===== config.mk =====
export PLATFORM = ihp-sg13g2
export DESIGN_NAME = pwm_meter_flat
export DESIGN_NICKNAME = d
export VERILOG_FILES = /design/src/rtl/pwm_meter_if.sv /design/src/rtl/pwm_meter.sv /design/src/flat_wrapper.sv
export SDC_FILE = /design/constraint.sdc
export NUM_CORES = 1
export LEC_CHECK = 0
export BUFFER_PORTS_ARGS = -buffer_cell sg13g2_buf_2
export CAP_MARGIN = 5
export CORE_ASPECT_RATIO = 2
export CORE_UTILIZATION = 50
export DETAILED_ROUTE_END_ITERATION = 10
export MAX_ROUTING_LAYER = Metal4
export PLACE_DENSITY_LB_ADDON = 0.1
export SETUP_SLACK_MARGIN = 0.1
export SLEW_MARGIN = 0
export SYNTH_ARGS = -nofsm -noshare
export SYNTH_HDL_FRONTEND = slang
export SYNTH_SLANG_ARGS = --single-unit

===== constraint.sdc =====
create_clock -name clk -period 6.49 [get_ports clk]
set_input_delay 0 -clock clk [delete_from_list [all_inputs] [get_ports clk]]
set_output_delay 0 -clock clk [all_outputs]
set_load 0.005 [all_outputs]

===== src/rtl/pwm_meter_if.sv =====
// pwm_meter_if -- signal bundle between a PWM source/consumer and pwm_meter.
//   pwm_in      : asynchronous PWM waveform into the meter
//   period_cnt  : last complete period in clock cycles (rise to rise)
//   high_cnt    : high time of that period in clock cycles
//   duty        : min(255, floor(high_cnt*256/period_cnt))
//   valid       : one-cycle pulse when duty/period_cnt/high_cnt refresh
//   stuck       : line has shown no edge for TIMEOUT cycles
//   overrun     : sticky, a measurement was dropped while the divider was busy
// master = waveform source / result consumer, slave = the meter.
interface pwm_meter_if #(
   parameter int CNT_W = 32
) ();
   logic             pwm_in;
   logic [CNT_W-1:0] period_cnt;
   logic [CNT_W-1:0] high_cnt;
   logic [7:0]       duty;
   logic             valid;
   logic             stuck;
   logic             overrun;

   modport master (output pwm_in,
                   input  period_cnt, high_cnt, duty, valid, stuck, overrun);
   modport slave  (input  pwm_in,
                   output period_cnt, high_cnt, duty, valid, stuck, overrun);
endinterface


===== src/rtl/pwm_meter.sv =====
// pwm_meter -- measures period and high time of an external PWM waveform and
// derives an 8-bit normalized duty with a 9-step serial restoring divider.
// Ports:
//   clk  : system clock
//   rst  : asynchronous active-low reset
//   mif  : pwm_meter_if slave (pwm_in in; period_cnt, high_cnt, duty, valid,
//          stuck, overrun out; all outputs registered)
module pwm_meter #(
   parameter int CNT_W   = 32,
   parameter int TIMEOUT = 1000000
) (
   input logic       clk,
   input logic       rst,
   pwm_meter_if.slave mif
);
   localparam int               RW   = CNT_W + 9;
   localparam logic [CNT_W-1:0] ONE  = CNT_W'(1);
   localparam logic [CNT_W-1:0] TO_C = CNT_W'(TIMEOUT);

   typedef enum logic [1:0] {IDLE, MEAS, STUCK} state_t;

   state_t           state_q, state_d;
   logic             sync1_q, pwm_s_q, pwm_d_q;
   logic [CNT_W-1:0] pc_q, pc_d;      // cycles since last rise
   logic [CNT_W-1:0] tc_q, tc_d;      // cycles since last edge of either kind
   logic [CNT_W-1:0] hl_q, hl_d;      // high time of the current period
   logic [CNT_W-1:0] period_q, period_d;
   logic [CNT_W-1:0] high_q, high_d;
   logic [7:0]       duty_q, duty_d;
   logic             valid_q, valid_d;
   logic             stuck_q, stuck_d;
   logic             ovr_q, ovr_d;
   logic             busy_q, busy_d;
   logic [3:0]       step_q, step_d;
   logic [RW-1:0]    rem_q, rem_d;
   logic [8:0]       quo_q, quo_d;
   logic [RW-1:0]    trial;
   logic             ge;
   logic             rise, fall;

   assign rise = pwm_s_q & ~pwm_d_q;
   assign fall = ~pwm_s_q & pwm_d_q;

   always_comb begin
      state_d  = state_q;
      pc_d     = rise ? ONE : ((&pc_q) ? pc_q : pc_q + ONE);
      tc_d     = (rise | fall) ? ONE : ((&tc_q) ? tc_q : tc_q + ONE);
      hl_d     = fall ? pc_q : hl_q;
      period_d = period_q;
      high_d   = high_q;
      duty_d   = duty_q;
      valid_d  = 1'b0;
      stuck_d  = stuck_q;
      ovr_d    = ovr_q;
      busy_d   = busy_q;
      step_d   = step_q;
      rem_d    = rem_q;
      quo_d    = quo_q;
      trial    = '0;
      ge       = 1'b0;

      // Dividend is high*256: the first step compares high itself against the
      // divisor (quotient bit 8), each later step shifts in one zero bit.
      if (busy_q) begin
         trial  = (step_q == 4'd0) ? rem_q : {rem_q[RW-2:0], 1'b0};
         ge     = (trial >= {9'd0, period_q});
         rem_d  = ge ? (trial - {9'd0, period_q}) : trial;
         quo_d  = {quo_q[7:0], ge};
         step_d = step_q + 4'd1;
         if (step_q == 4'd8) begin
            busy_d  = 1'b0;
            duty_d  = quo_d[8] ? 8'hFF : quo_d[7:0];
            valid_d = 1'b1;
         end
      end

      case (state_q)
         IDLE: begin
            // first partial period after reset is never reported
            if (rise) state_d = MEAS;
         end
         MEAS: begin
            if (rise) begin
               if (!busy_q) begin
                  period_d = pc_q;
                  high_d   = hl_q;
                  busy_d   = 1'b1;
                  step_d   = 4'd0;
                  rem_d    = {9'd0, hl_q};
                  quo_d    = '0;
               end else begin
                  ovr_d = 1'b1;
               end
            end else if (!fall && tc_q >= TO_C) begin
               // any edge in this cycle would have won over the timeout
               state_d  = STUCK;
               stuck_d  = 1'b1;
               duty_d   = pwm_s_q ? 8'hFF : 8'h00;
               period_d = '0;
               high_d   = '0;
               valid_d  = 1'b1;
               busy_d   = 1'b0;
            end
         end
         STUCK: begin
            if (rise) begin
               state_d = MEAS;
               stuck_d = 1'b0;
            end else if (fall) begin
               duty_d  = 8'h00;
               valid_d = 1'b1;
               pc_d    = ONE;
            end
         end
         default: state_d = IDLE;
      endcase
   end

   always_ff @(posedge clk or negedge rst) begin
      if (!rst) begin
         state_q  <= IDLE;
         sync1_q  <= 1'b0;
         pwm_s_q  <= 1'b0;
         pwm_d_q  <= 1'b0;
         pc_q     <= '0;
         tc_q     <= '0;
         hl_q     <= '0;
         period_q <= '0;
         high_q   <= '0;
         duty_q   <= '0;
         valid_q  <= 1'b0;
         stuck_q  <= 1'b0;
         ovr_q    <= 1'b0;
         busy_q   <= 1'b0;
         step_q   <= '0;
         rem_q    <= '0;
         quo_q    <= '0;
      end else begin
         state_q  <= state_d;
         sync1_q  <= mif.pwm_in;
         pwm_s_q  <= sync1_q;
         pwm_d_q  <= pwm_s_q;
         pc_q     <= pc_d;
         tc_q     <= tc_d;
         hl_q     <= hl_d;
         period_q <= period_d;
         high_q   <= high_d;
         duty_q   <= duty_d;
         valid_q  <= valid_d;
         stuck_q  <= stuck_d;
         ovr_q    <= ovr_d;
         busy_q   <= busy_d;
         step_q   <= step_d;
         rem_q    <= rem_d;
         quo_q    <= quo_d;
      end
   end

   assign mif.period_cnt = period_q;
   assign mif.high_cnt   = high_q;
   assign mif.duty       = duty_q;
   assign mif.valid      = valid_q;
   assign mif.stuck      = stuck_q;
   assign mif.overrun    = ovr_q;
endmodule

===== src/flat_wrapper.sv =====
// flat-port wrapper written by rule: the top's interface ports become plain ports
module pwm_meter_flat 
#(
   parameter int CNT_W   = 32,
   parameter int TIMEOUT = 1000000
)
  (clk, rst, mif_pwm_in, mif_period_cnt, mif_high_cnt, mif_duty, mif_valid, mif_stuck, mif_overrun);
  pwm_meter_if #(.CNT_W(CNT_W)) mif_i ();
  input logic clk;
  input logic rst;
  input wire logic [$bits(mif_i.pwm_in)-1:0] mif_pwm_in;
  output wire logic [$bits(mif_i.period_cnt)-1:0] mif_period_cnt;
  output wire logic [$bits(mif_i.high_cnt)-1:0] mif_high_cnt;
  output wire logic [$bits(mif_i.duty)-1:0] mif_duty;
  output wire logic [$bits(mif_i.valid)-1:0] mif_valid;
  output wire logic [$bits(mif_i.stuck)-1:0] mif_stuck;
  output wire logic [$bits(mif_i.overrun)-1:0] mif_overrun;
  assign mif_i.pwm_in = mif_pwm_in;
  assign mif_period_cnt = mif_i.period_cnt;
  assign mif_high_cnt = mif_i.high_cnt;
  assign mif_duty = mif_i.duty;
  assign mif_valid = mif_i.valid;
  assign mif_stuck = mif_i.stuck;
  assign mif_overrun = mif_i.overrun;
  pwm_meter #(.CNT_W(CNT_W), .TIMEOUT(TIMEOUT)) u_core (.clk(clk), .rst(rst), .mif(mif_i));
endmodule

* After elaboration in Yosys (flattened, before gate mapping) *
Cells that the tools add are included.

storage, ports and cells
  output and inout bits = 75
  register bits after elaboration = 231

cells by class
  equality and inequality tests = 9
  order comparisons = 2
  reduce and logical (&&, ||, !) cells = 13
  mux-type cells = 56
  bitwise logic cells = 5
  add/sub/neg operators = 4

operator list
  operator                                                                                number
  32-bit 2-to-1 mux                                                                       12
  41-bit 2-to-1 mux                                                                       6
  32-bit by 1-bit adder with 32-bit output (second input constant)                        2
  8-bit 2-to-1 mux                                                                        8
  32-bit AND reduction                                                                    2
  41-bit by 32-bit greater-or-equal comparator with 1-bit output                          1
  41-bit by 32-bit subtractor with 41-bit output                                          1
  9-bit 2-to-1 mux                                                                        4
  32-bit by 20-bit greater-or-equal comparator with 1-bit output (second input constant)  1
  4-bit 2-to-1 mux                                                                        4
  8-bit case mux with 2 select lines                                                      1
  1-bit 2-to-1 mux                                                                        15
  3-bit AND reduction                                                                     3
  2-bit by 1-bit != test with 1-bit output (second input constant)                        4
  2-bit 2-to-1 mux                                                                        3
  4-bit by 1-bit adder with 4-bit output (second input constant)                          1
  4-bit == test (second input constant)                                                   1
  4-bit zero test                                                                         1
  2-bit != test (second input constant)                                                   2
  1-bit case mux with 2 select lines                                                      2
  2-bit case mux with 2 select lines                                                      1
  4-bit AND reduction                                                                     1
  2-bit nonzero test                                                                      2
  1-bit AND                                                                               2
  other kinds (8)                                                                         9

* Depth between registers and ports, before layout *
Gate-level depths: netlist of the first run.

  depth after elaboration = 9
  mapped depth = 21
  gate-level depth less buffers = 13

* Worst setup path before layout of the first run *
OpenSTA, ideal clock, no wires.

  path type = reg2reg
  start = register u_core.pc_q[0]
  end = register u_core.pc_q[11]
  data arrival time = 2659 ps
  required time = 6362 ps
  path slack = 3703 ps
  stages on the path, launching flop included = 22
  path through = dfrbpq_1 buf_16 and4_2 and2_2 buf_8 nand4_1 nor3_2 and4_1 and3_2 buf_8 and4_1 buf_8 and4_1 buf_8 and4_1 buf_8 and2_2 buf_8 nand3_1 buf_8 buf_16 a21oi_2

on the way
  cells in the longest elaborated chain, start to end = 6
  elaborated cells between the ends (all ways) = 7
  classes of those cells = add/sub (1); mux (5); reduce/logical (1)

ends and longest elaborated chain
  item                                                                                     RTL line          text
  from (decl)                                                                              pwm_meter.sv:24   logic [CNT_W-1:0] pc_q, pc_d;
  from (signal assigned)                                                                   pwm_meter.sv:143  pc_q <= pc_d;
  32-bit by 1-bit adder with 32-bit output / 32-bit AND reduction (equally long branches)  pwm_meter.sv:46   pc_d = rise ? ONE : ((&pc_q) ? pc_q : pc_q + ONE);
  32-bit 2-to-1 mux * (2 in a row)                                                         pwm_meter.sv:46
  32-bit 2-to-1 mux                                                                        pwm_meter.sv:109  end else if (fall) begin
  32-bit 2-to-1 mux                                                                        pwm_meter.sv:106  if (rise) begin
  32-bit 2-to-1 mux *                                                                      pwm_meter.sv:77   case (state_q)
  via u_core.pc_d[11]                                                                      pwm_meter.sv:24

The timed path passes the listed nets; every way through them passes the cells marked *.
A chain may end at the register's enable or synchronous reset.

* Final worst setup path of the first run *
  start = register u_core.step_q[0]
  end = register u_core.rem_q[18]

on the way
  cells in the longest elaborated chain, start to end = 8
  elaborated cells between the ends (all ways) = 9
  classes of those cells = add/sub (1); order compare (1); mux (6); reduce/logical (1)

ends and longest elaborated chain
  item                                                                                                                                     RTL line                          text
  from (decl)                                                                                                                              pwm_meter.sv:34                   logic [3:0] step_q, step_d;
  from (signal assigned)                                                                                                                   pwm_meter.sv:153                  step_q <= step_d;
  4-bit zero test *                                                                                                                        pwm_meter.sv:65                   trial = (step_q == 4'd0) ? rem_q : {rem_q[RW-2:0], 1'b0};
  41-bit 2-to-1 mux *                                                                                                                      pwm_meter.sv:65
  41-bit by 32-bit subtractor with 41-bit output / 41-bit by 32-bit greater-or-equal comparator with 1-bit output (equally long branches)  pwm_meter.sv:67, pwm_meter.sv:66
  41-bit 2-to-1 mux *                                                                                                                      pwm_meter.sv:67                   rem_d = ge ? (trial - {9'd0, period_q}) : trial;
  41-bit 2-to-1 mux *                                                                                                                      pwm_meter.sv:64                   if (busy_q) begin
  41-bit 2-to-1 mux                                                                                                                        pwm_meter.sv:84                   if (!busy_q) begin
  41-bit 2-to-1 mux                                                                                                                        pwm_meter.sv:83                   if (rise) begin
  41-bit 2-to-1 mux *                                                                                                                      pwm_meter.sv:77
  via u_core.rem_d[18]                                                                                                                     pwm_meter.sv:35                   logic [RW-1:0] rem_q, rem_d;
  to (signal assigned)                                                                                                                     pwm_meter.sv:154                  rem_q <= rem_d;
  to (decl)                                                                                                                                pwm_meter.sv:35

Marks and branches as above.

==> results of run 1 <==
worst paths after layout:
check	cells past startpoint	from	slack, ps	endpoint
min reg2reg	0	u_core.sync1_q$_DFF_PN0_	190	u_core.pwm_s_q$_DFF_PN0_
max in group asynchronous	9	rst	4460	u_core.hl_q[20]$_DFFE_PN0P_
max reg2reg	21	u_core.step_q[0]$_DFF_PN0_	2310	u_core.rem_q[18]$_DFF_PN0_
min in group asynchronous	2	rst	320	u_core.tc_q[13]$_DFFE_PN0P_
max	21	u_core.step_q[0]$_DFF_PN0_	2310	u_core.rem_q[18]$_DFF_PN0_
min	0	u_core.sync1_q$_DFF_PN0_	190	u_core.pwm_s_q$_DFF_PN0_
kinds of logic after synthesis:
kind of cell / count (synthesis) / share of synthesized area
xor gates and xnor gates: 150 / 0.08017
DFF: 230 / 0.4149
buffers and inverters: 298 / 0.09654
AOI/OAI and AO/OA: 368 / 0.1356
muxes: 122 / 0.08150
and+or+nand+nor: 601 / 0.1913
through the flow:
stage	instance area, µm²	hold WS, ps	util	instances	power, mW
global placement	26720	93.60	0.5008	1769	4.012
finish	28620	191.4	0.5364	1813	5.406
CTS	28620	174.3	0.5364	1813	5.413
detailed placement	26720	93.04	0.5008	1769	4.031
floorplan	27160	32.23	-	1769	3.740
global route	28620	169.6	0.5364	1813	5.670
power groups by stage:
stage	combinational [mW]	clock (mW)	sequential, mW
after floorplan	1.41	0	2.33
after global placement	1.54	0	2.47
after detailed placement	1.56	0	2.47
after CTS	1.57	1.39	2.46
after global routing	1.74	1.44	2.49
final	1.57	1.37	2.46
metal layers:
metal | track usage | up-vias | wire, µm
Metal2 | 0.2576 | 5609 | 29570
Metal4 | 0.004266 | 0 | 2370
Metal1 | - | 6190 | -
Metal3 | 0.1398 | 307 | 21420
Metal5 | - | - | 0
final cells by class:
type / count / share of cell area
Multi-Input combinational cell: 1241 / 0.4636
Sequential cell: 230 / 0.3936
Timing Repair Buffer: 235 / 0.06516
Clock buffer: 41 / 0.06497
Inverter: 65 / 0.01236
Clock inverter: 1 / 0.0002535
cell usage in the layout, fill, tap and decap left out, drive strengths merged:
cell and instances:
a21o 16, a21oi 143, a221oi 25, a22oi 20, and2 21, and3 19
and4 16, buf 274, dfrbpq 230, dlygate4sd3 2, inv 66, mux2 122
nand2 223, nand2b 40, nand3 48, nand3b 7, nand4 27, nor2 105
nor2b 25, nor3 27, nor4 17, o21ai 164, or2 13, or3 11
or4 2, xnor2 102, xor2 48
sequential cells by signal (all words and copies together), names as in the netlist, 2 cells and up:
signal / flops
u_core.mif.high_cnt: 32
u_core.step_q: 4
u_core.quo_q: 8
u_core.hl_q: 32
u_core.pc_q: 32
u_core.tc_q: 32
u_core.rem_q: 41
u_core.state_q: 2
u_core.mif.period_cnt: 32
u_core.mif.duty: 8
==> metrics.csv, run 1 <==
stage,metric,value,unit
run_status,status,"complete, no violations",
clocking,root_buffer,buf_16,
global_routing,track_usage,0.1343,
sta,drv_fanout,0,
die,top_level_ports,78,
die,core-area,53370,µm²
die,tap_cells,0,
sta,finalCritPeriodShare,0.6434,
critical_path,critPathBufInv,8,
clocking,cts_resized,0,
drt,drt-vias-per-instance,6.677,
clocking,cts_buffers,38,
synthesis,syn_area,27160,µm²
clocking,clock_latency,270,ps
power,ir_worst_vdd,0.006048,V
finish,syn_to_final_growth,5.391,%
clocking,ctsHoldBuffers,2,
sta,rsz0062_at_grt,no,
sta,hold_violations,0,
power,cellPowerDensity,188.8,nW/µm²
finish,diodes,0,
placed_design,gp_congestion,0.5911,
worst_hold_path,hold_path_class,reg2reg,
placed_design,post-dp-hpwl,42.00,mm
critical_path,worstPathRequired,6640,ps
global_routing,grt_pass1_vias,12060,
die,die_h,364.6,µm
synthesis,synth.cells.most_frequent,"dfrbpq_1, nand2_1, buf_1",
drt,route.detailed.drc,0,
critical_path,cp.arrival,4330,ps
finish,multi_input_area,13270,µm²
sta,slew_viol_final,0,
flow_run,timing.max_cap.violations,0,
clocking,cts_setup_buffers,0,
finish,fin_nets,1814,
finish,n_fill_cell,3001,
synthesis,syn-num-nets,1772,
drt,drt_iter0_markers,900,
power,p_switching,1.505,mW
clocking,cts_sinks,230,
power,internal-power,3.899,mW
synthesis,synthCells,1769,
clocking,htree_num_levels,3,
synthesis,yosys_warnings,1,
sta,setup_ws,2315,ps
sta,fin_skew,8.657,ps
clocking,cts_tree,done,
synthesis,synth_top_area_frac,0.4149,
synthesis,synth_cell_types,37,
critical_path,slowest_delay,440,ps
critical_path,crit_type,reg2reg,
critical_path,cp_max_fo,8,
sta,fmax,0.2395,GHz
power,swShare,0.2785,
clocking,cts_buffer_depth,3,
synthesis,syn_area_per_cell,15.35,µm²
global_routing,grt.overflow.total,0,
power,p_leak,1699,nW
power,p_comb_frac,0.291,
synthesis,ys_ff_latch,230,
drt,antenna_left,0,
critical_path,endpoint_kind,register,
synthesis,synth_flop_cell,dfrbpq_1,
die,rows,86,
critical_path,cp_cell_sequence,"or4_1, buf_2, buf_1, buf_1, buf_1, buf_1, buf_1, mux2_1, and2_1, a21oi_1, and3_1, a21oi_1, a221oi_1, a21oi_1, nor2b_1, nor2_2, buf_1, buf_1, a21oi_1, xor2_1, mux2_1",
clocking,clk_pin_slew,30,ps
placed_design,dp_slack,2275,ps
drt,dr.pass1.iters,5,
synthesis,synth_most_common_cell,dfrbpq_1,
power,clock_power_share,0.254,
sta,worst_slew_pin_slew,525.6,ps
finish,drive_above_1_share,0.08163,
global_routing,antenna_found_initial,0,
sta,slew_headroom,0.7904,
die,initial_core_util,0.5089,
finish,regArea,11270,µm²
synthesis,ys_seq_area_frac,0.4149,
die,die_width,199.8,µm
synthesis,ys_top_cells_by_area,"dfrbpq_1, mux2_1, nand2_1, o21ai_1, xnor2_1",
sta,fin_crit,4175,ps
global_routing,grt_max_degree,9,
sta,setup_violations,0,
critical_path,cp_top_family,buffers and inverters,
drt,via_count,12110,
placed_design,io_buffer_count,77,
critical_path,start_kind,register,
global_routing,grt_pass1_wl,83.30,mm
die,dieArea,72850,µm²
drt,wl_per_cell,29.44,µm
drt,wl,53.37,mm
critical_path,crit_slowest_cell,nor2b_1,
critical_path,cp_common_cell,buf_1,
synthesis,synth.largest_area_cell,dfrbpq_1,
power,seq_power_share,0.454,
sta,tns,0,ps
(Power assumes the default switching activity.)
==> run 2, diff against run 1 <==
==> constraint.sdc (replaced) <==
create_clock -name clk -period 4 [get_ports clk]
set_input_delay 0 -clock clk [delete_from_list [all_inputs] [get_ports clk]]
set_output_delay 0 -clock clk [all_outputs]
set_load 0.005 [all_outputs]
==> metrics.csv, run 2 (same netlist as run 1, synthesis figures left out) <==
stage,metric,value,unit,change
die,rows,86,,unchanged
clocking,cts_resized,0,,unchanged
global_routing,grt_pass1_vias,11940,,-0.98%
die,dieArea,72850,µm²,unchanged
global_routing,metal3_usage,0.1392,,-0.0005740
die,die_h,364.6,µm,unchanged
finish,regMostFlops,u_core.rem_q,,
critical_path,cp_top_family,simple AND/OR/NAND/NOR gates,,
die,core-area,53370,µm²,unchanged
worst_hold_path,hold_path_class,reg2reg,,
critical_path,crit_type,reg2reg,,
placed_design,placed_area,26840,µm²,+0.42%
placed_design,gp_congestion,0.5909,,about the same
sta,slew_viol_final,0,,unchanged
drt,via_count,12220,,+0.93%
finish,drive_above_1_share,0.08206,,+0.0004242
die,tap_cells,0,,unchanged
finish,largest_reg_flops,41,,unchanged
clocking,cts_tree,done,,
die,initial_core_util,0.5089,,unchanged
critical_path,cp_cell_sequence,"and4_2, and2_2, nand4_1, nor3_2, and4_1, and3_2, and4_1, and4_1, and4_1, and2_2, nand3_1, buf_1, a21oi_2",,
sta,fin_skew,16.15,ps,+7.497 ps
drt,wl,54.71,mm,+2.5%
finish,diodes,0,,unchanged
drt,wl_per_cell,29.93,µm,+1.7%
finish,syn_to_final_growth,5.805,%,
global_routing,grt_pass1_wl,84.49,mm,+1.4%
finish,final_common_cell,dfrbpq_1,,
power,cellPowerDensity,305.6,nW/µm²,+62%
drt,route.detailed.drc,0,,unchanged
clocking,clock_latency,270,ps,about the same
drt,drt-vias-per-instance,6.684,,about the same
sta,slew_headroom,0.8027,,+0.01226
critical_path,worstPathRequired,4140,ps,-2500 ps
run_status,status,"complete, no violations",,
critical_path,endpoint_kind,register,,
critical_path,start_kind,register,,
drt,dr.pass1.iters,5,,unchanged
clocking,cts_buffers,38,,unchanged
finish,utilization,0.5385,,+0.002108
placed_design,post-dp-hpwl,43.26,mm,+3.0%
power,ir_worst_vdd,0.006873,V,+14%
global_routing,grt_max_degree,9,,unchanged
critical_path,crit_slowest_cell,nand3_1,,
global_routing,grtUsagemetal4,0.003792,,-0.0004740
sta,worst_slew_pin_slew,494.8,ps,-30.75 ps
global_routing,grt-busiest-layer,Metal2,,
global_routing,antenna_found_initial,0,,unchanged
critical_path,critPathBufInv,1,,-7
critical_path,cp_common_cell,and4_1,,
drt,antenna_left,0,,unchanged
power,p_leak,1702,nW,+0.15%
sta,fin_crit,3348,ps,-827.7 ps
clocking,clk_pin_slew,20,ps,about the same
sta,rsz0062_at_grt,no,,
critical_path,cp_max_fo,8,,unchanged
sta,tns,0,ps,unchanged
finish,fin_area,28740,µm²,+0.39%
global_routing,grt_use_metal2,0.2694,,+0.01179
placed_design,io_buffer_count,77,,unchanged
clocking,ctsHoldBuffers,2,,unchanged
finish,most-common-layout-cells,"dfrbpq_1, nand2_1, buf_1",,
sta,drv_fanout,0,,unchanged
critical_path,cp.arrival,3480,ps,-850 ps
sta,finalCritPeriodShare,0.8369,,+0.1936
sta,setup_violations,0,,unchanged
sta,hold_violations,0,,unchanged
sta,fmax,0.2987,GHz,+25%
power,p_total,8.783,mW,+62%
finish,n_fill_cell,2995,,-0.20%
global_routing,track_usage,0.1376,,+0.003275
clocking,root_buffer,buf_16,,
global_routing,grt.overflow.total,0,,unchanged
critical_path,slowest_delay,420,ps,-20 ps
finish,fin_nets,1829,,+0.83%
die,die_width,199.8,µm,unchanged
critical_path,crit_start,u_core.pc_q[0]$_DFF_PN0_,,
clocking,cts_sinks,230,,unchanged
clocking,htree_num_levels,3,,unchanged
drt,drt_iter0_markers,793,,-12%
clocking,cts_buffer_depth,3,,unchanged
critical_path,r2r-start,u_core.pc_q[0]$_DFF_PN0_,,
flow_run,timing.max_cap.violations,0,,unchanged
clocking,cts_setup_buffers,0,,unchanged
worst_hold_path,min-delay-start,u_core.sync1_q$_DFF_PN0_,,
die,top_level_ports,78,,unchanged
## run 2: worst paths after layout
check | to | slack (ps) | cells past startpoint
max in group asynchronous | u_core.mif.high_cnt[16]$_DFFE_PN0P_ | 2410 | 7
max | u_core.pc_q[21]$_DFF_PN0_ | 650 | 13
min reg2reg | u_core.pwm_s_q$_DFF_PN0_ | 190 | 0
min | u_core.pwm_s_q$_DFF_PN0_ | 190 | 0
max reg2reg | u_core.pc_q[21]$_DFF_PN0_ | 650 | 13
min in group asynchronous | u_core.tc_q[22]$_DFFE_PN0P_ | 350 | 2
## run 2: layer usage
layer   part of all wire  wire length, µm  vias up
Metal1                 -                -     6220
Metal2              0.57            30960     5670
Metal3              0.39            21380      328
Metal4             0.043             2373        0
Metal5                 0                0        -
## run 2: stage by stage
| stage | worst slack, ps | cells | hold slack [ps] |
|---|---|---|---|
| after floorplan | 1213 | 1769 | 32.23 |
| after global placement | 718.4 | 1784 | 97.24 |
| after detailed placement | 627.2 | 1784 | 94.63 |
| after CTS | 629.1 | 1828 | 169.9 |
| after global routing | 325.4 | 1828 | 153.0 |
| final | 652.3 | 1828 | 191.3 |
## run 2: cell type report
cell class | instances | area [µm²] | area share
Clock buffer | 41 | 1860 | 0.06472
Clock inverter | 1 | 7.258 | 0.0002526
Inverter | 65 | 353.8 | 0.01231
Multi-Input combinational cell | 1241 | 13270 | 0.4618
Sequential cell | 230 | 11270 | 0.3921
Timing Repair Buffer | 250 | 1978 | 0.06882
## run 2: power breakdown
part / internal (mW) / switching [mW]
Combinational: 1.17 / 1.42
Sequential: 3.68 / 0.311
Clock: 1.49 / 0.721
Total: 6.33 / 2.45
==> run 3, diff against run 2 <==
==> constraint.sdc (replaced) <==
create_clock -name clk -period 3.4 [get_ports clk]
set_input_delay 0 -clock clk [delete_from_list [all_inputs] [get_ports clk]]
set_output_delay 0 -clock clk [all_outputs]
set_load 0.005 [all_outputs]
==> metrics.csv, run 3 (same netlist as run 1, synthesis figures left out) <==
stage,metric,value,unit,change
drt,wl,53.41,mm,-2.4%
placed_design,gp_congestion,0.5878,,-0.52%
die,die_h,364.6,µm,unchanged
global_routing,track_usage,0.1342,,-0.003385
clocking,clock_latency,260,ps,about the same
die,top_level_ports,78,,unchanged
finish,fin_nets,1841,,+0.66%
sta,fin_crit,3060,ps,-287.4 ps
power,cellPowerDensity,357.7,nW/µm²,+17%
global_routing,grt_pass1_wl,83.11,mm,-1.6%
power,ir_worst_vdd,0.006334,V,-7.9%
drt,route.detailed.drc,0,,unchanged
finish,final_common_cell,dfrbpq_1,,
drt,antenna_left,0,,unchanged
finish,diodes,0,,unchanged
sta,whs,171.5,ps,-19.79 ps
placed_design,post-dp-hpwl,42.14,mm,-2.6%
finish,largest_reg_flops,41,,unchanged
finish,fin_area,28900,µm²,+0.57%
global_routing,grt_max_degree,9,,unchanged
clocking,cts_buffers,38,,unchanged
drt,via_count,12100,,-0.99%
finish,syn_to_final_growth,6.407,%,
die,die_width,199.8,µm,unchanged
flow_run,timing.max_cap.violations,0,,unchanged
finish,drive_above_1_share,0.08913,,+0.007074
sta,setup_violations,0,,unchanged
clocking,root_buffer,buf_16,,
critical_path,worstPathRequired,3530,ps,-610 ps
drt,drt-vias-per-instance,6.574,,-1.6%
finish,utilization,0.5415,,+0.003060
placed_design,placed_area,27000,µm²,+0.62%
global_routing,grt.overflow.total,0,,unchanged
sta,drv_fanout,0,,unchanged
finish,most-common-layout-cells,"dfrbpq_1, nand2_1, buf_1",,
clocking,clk_pin_slew,20,ps,about the same
sta,rsz0062_at_grt,no,,
sta,fmax,0.3268,GHz,+9.4%
clocking,htree_num_levels,3,,unchanged
critical_path,start_kind,register,,
finish,regMostFlops,u_core.rem_q,,
sta,tns,0,ps,unchanged
sta,worst_slew_pin_slew,471.9,ps,-22.93 ps
finish,n_fill_cell,3003,,+0.27%
die,initial_core_util,0.5089,,unchanged
clocking,cts_tree,done,,
run_status,status,"complete, no violations",,
global_routing,antenna_found_initial,0,,unchanged
sta,fin_skew,6.514,ps,-9.641 ps
sta,slew_headroom,0.8118,,+0.009147
die,dieArea,72850,µm²,unchanged
critical_path,endpoint_kind,register,,
placed_design,io_buffer_count,77,,unchanged
global_routing,grt_pass1_vias,12070,,+1.1%
sta,slew_viol_final,0,,unchanged
power,p_total,10.34,mW,+18%
placed_design,placed_cells,1796,,+0.67%
drt,dr.pass1.iters,5,,unchanged
die,core-area,53370,µm²,unchanged
sta,setup_ws,339.7,ps,-312.6 ps
critical_path,cp_max_fo,8,,unchanged
worst_hold_path,hold_path_class,in2async,,
finish,stdcell_count,1840,,+0.66%
critical_path,cp.arrival,3190,ps,-290 ps
sta,finalCritPeriodShare,0.9001,,+0.06316
critical_path,crit_type,reg2reg,,
die,rows,86,,unchanged
drt,drt_iter0_markers,842,,+6.2%
die,tap_cells,0,,unchanged
drt,wl_per_cell,29.03,µm,-3.0%
sta,hold_violations,0,,unchanged
placed_design,dp_slack,322.2,ps,-305.1 ps
clocking,cts_sinks,230,,unchanged
power,p_leak,1686,nW,-0.92%
clocking,cts_buffer_depth,3,,unchanged
## run 3: area by class of cell
| type | count | area (µm²) | area share |
|---|---|---|---|
| Clock inverter | 1 | 7.258 | 0.0002511 |
| Inverter | 65 | 353.8 | 0.01224 |
| Timing Repair Buffer | 262 | 2141 | 0.07408 |
| Sequential cell | 230 | 11270 | 0.3899 |
| Multi-Input combinational cell | 1241 | 13270 | 0.4592 |
| Clock buffer | 41 | 1860 | 0.06435 |
## run 3: worst paths after layout
kind                                     startpoint                                     to  slack (ps)  cells past startpoint
max                        u_core.pc_q[0]$_DFF_PN0_               u_core.pc_q[2]$_DFF_PN0_         340                     14
min                                             rst            u_core.hl_q[22]$_DFFE_PN0P_         170                      2
max reg2reg                u_core.pc_q[0]$_DFF_PN0_               u_core.pc_q[2]$_DFF_PN0_         340                     14
min reg2reg                u_core.sync1_q$_DFF_PN0_               u_core.pwm_s_q$_DFF_PN0_         200                      0
max in group asynchronous                       rst  u_core.mif.period_cnt[18]$_DFFE_PN0P_        2310                      6
min in group clk           u_core.sync1_q$_DFF_PN0_               u_core.pwm_s_q$_DFF_PN0_         200                      0
## run 3: report_power, final
group / total [mW] / switching (mW) / internal [mW]
sequential: 4.67 / 0.348 / 4.32
clock: 2.60 / 0.840 / 1.75
combinational: 3.07 / 1.66 / 1.41
total: 10.3 / 2.85 / 7.49
## run 3: worst max-delay path, cell delays in order (launching register included)
cell      delay (ps)
dfrbpq_1         250
and4_2           230
and2_2           140
nand4_1          220
nor3_2           250
and4_1           230
and3_2           190
and4_1           230
and4_1           250
and4_1           230
and2_2           150
nand3_1           80
buf_1            190
buf_1            190
a21oi_1          100
## run 3: per-layer routing
metal	vias to the layer above	wire length, µm	track usage
Metal1	6250	-	-
Metal2	5539	30060	0.2620
Metal3	308	21020	0.1373
Metal4	0	2341	0.002548
Metal5	-	0	-
## run 3: repair_timing
| item | in CTS | in global routing |
|---|---|---|
| hold endpoints to repair | 1 | 0 |
| hold buffers | 1 | 0 |
| resized for setup | 0 | 2 |
| setup buffers | 0 | 1 |
| endpoints found under the setup margin | 0 | 21 |
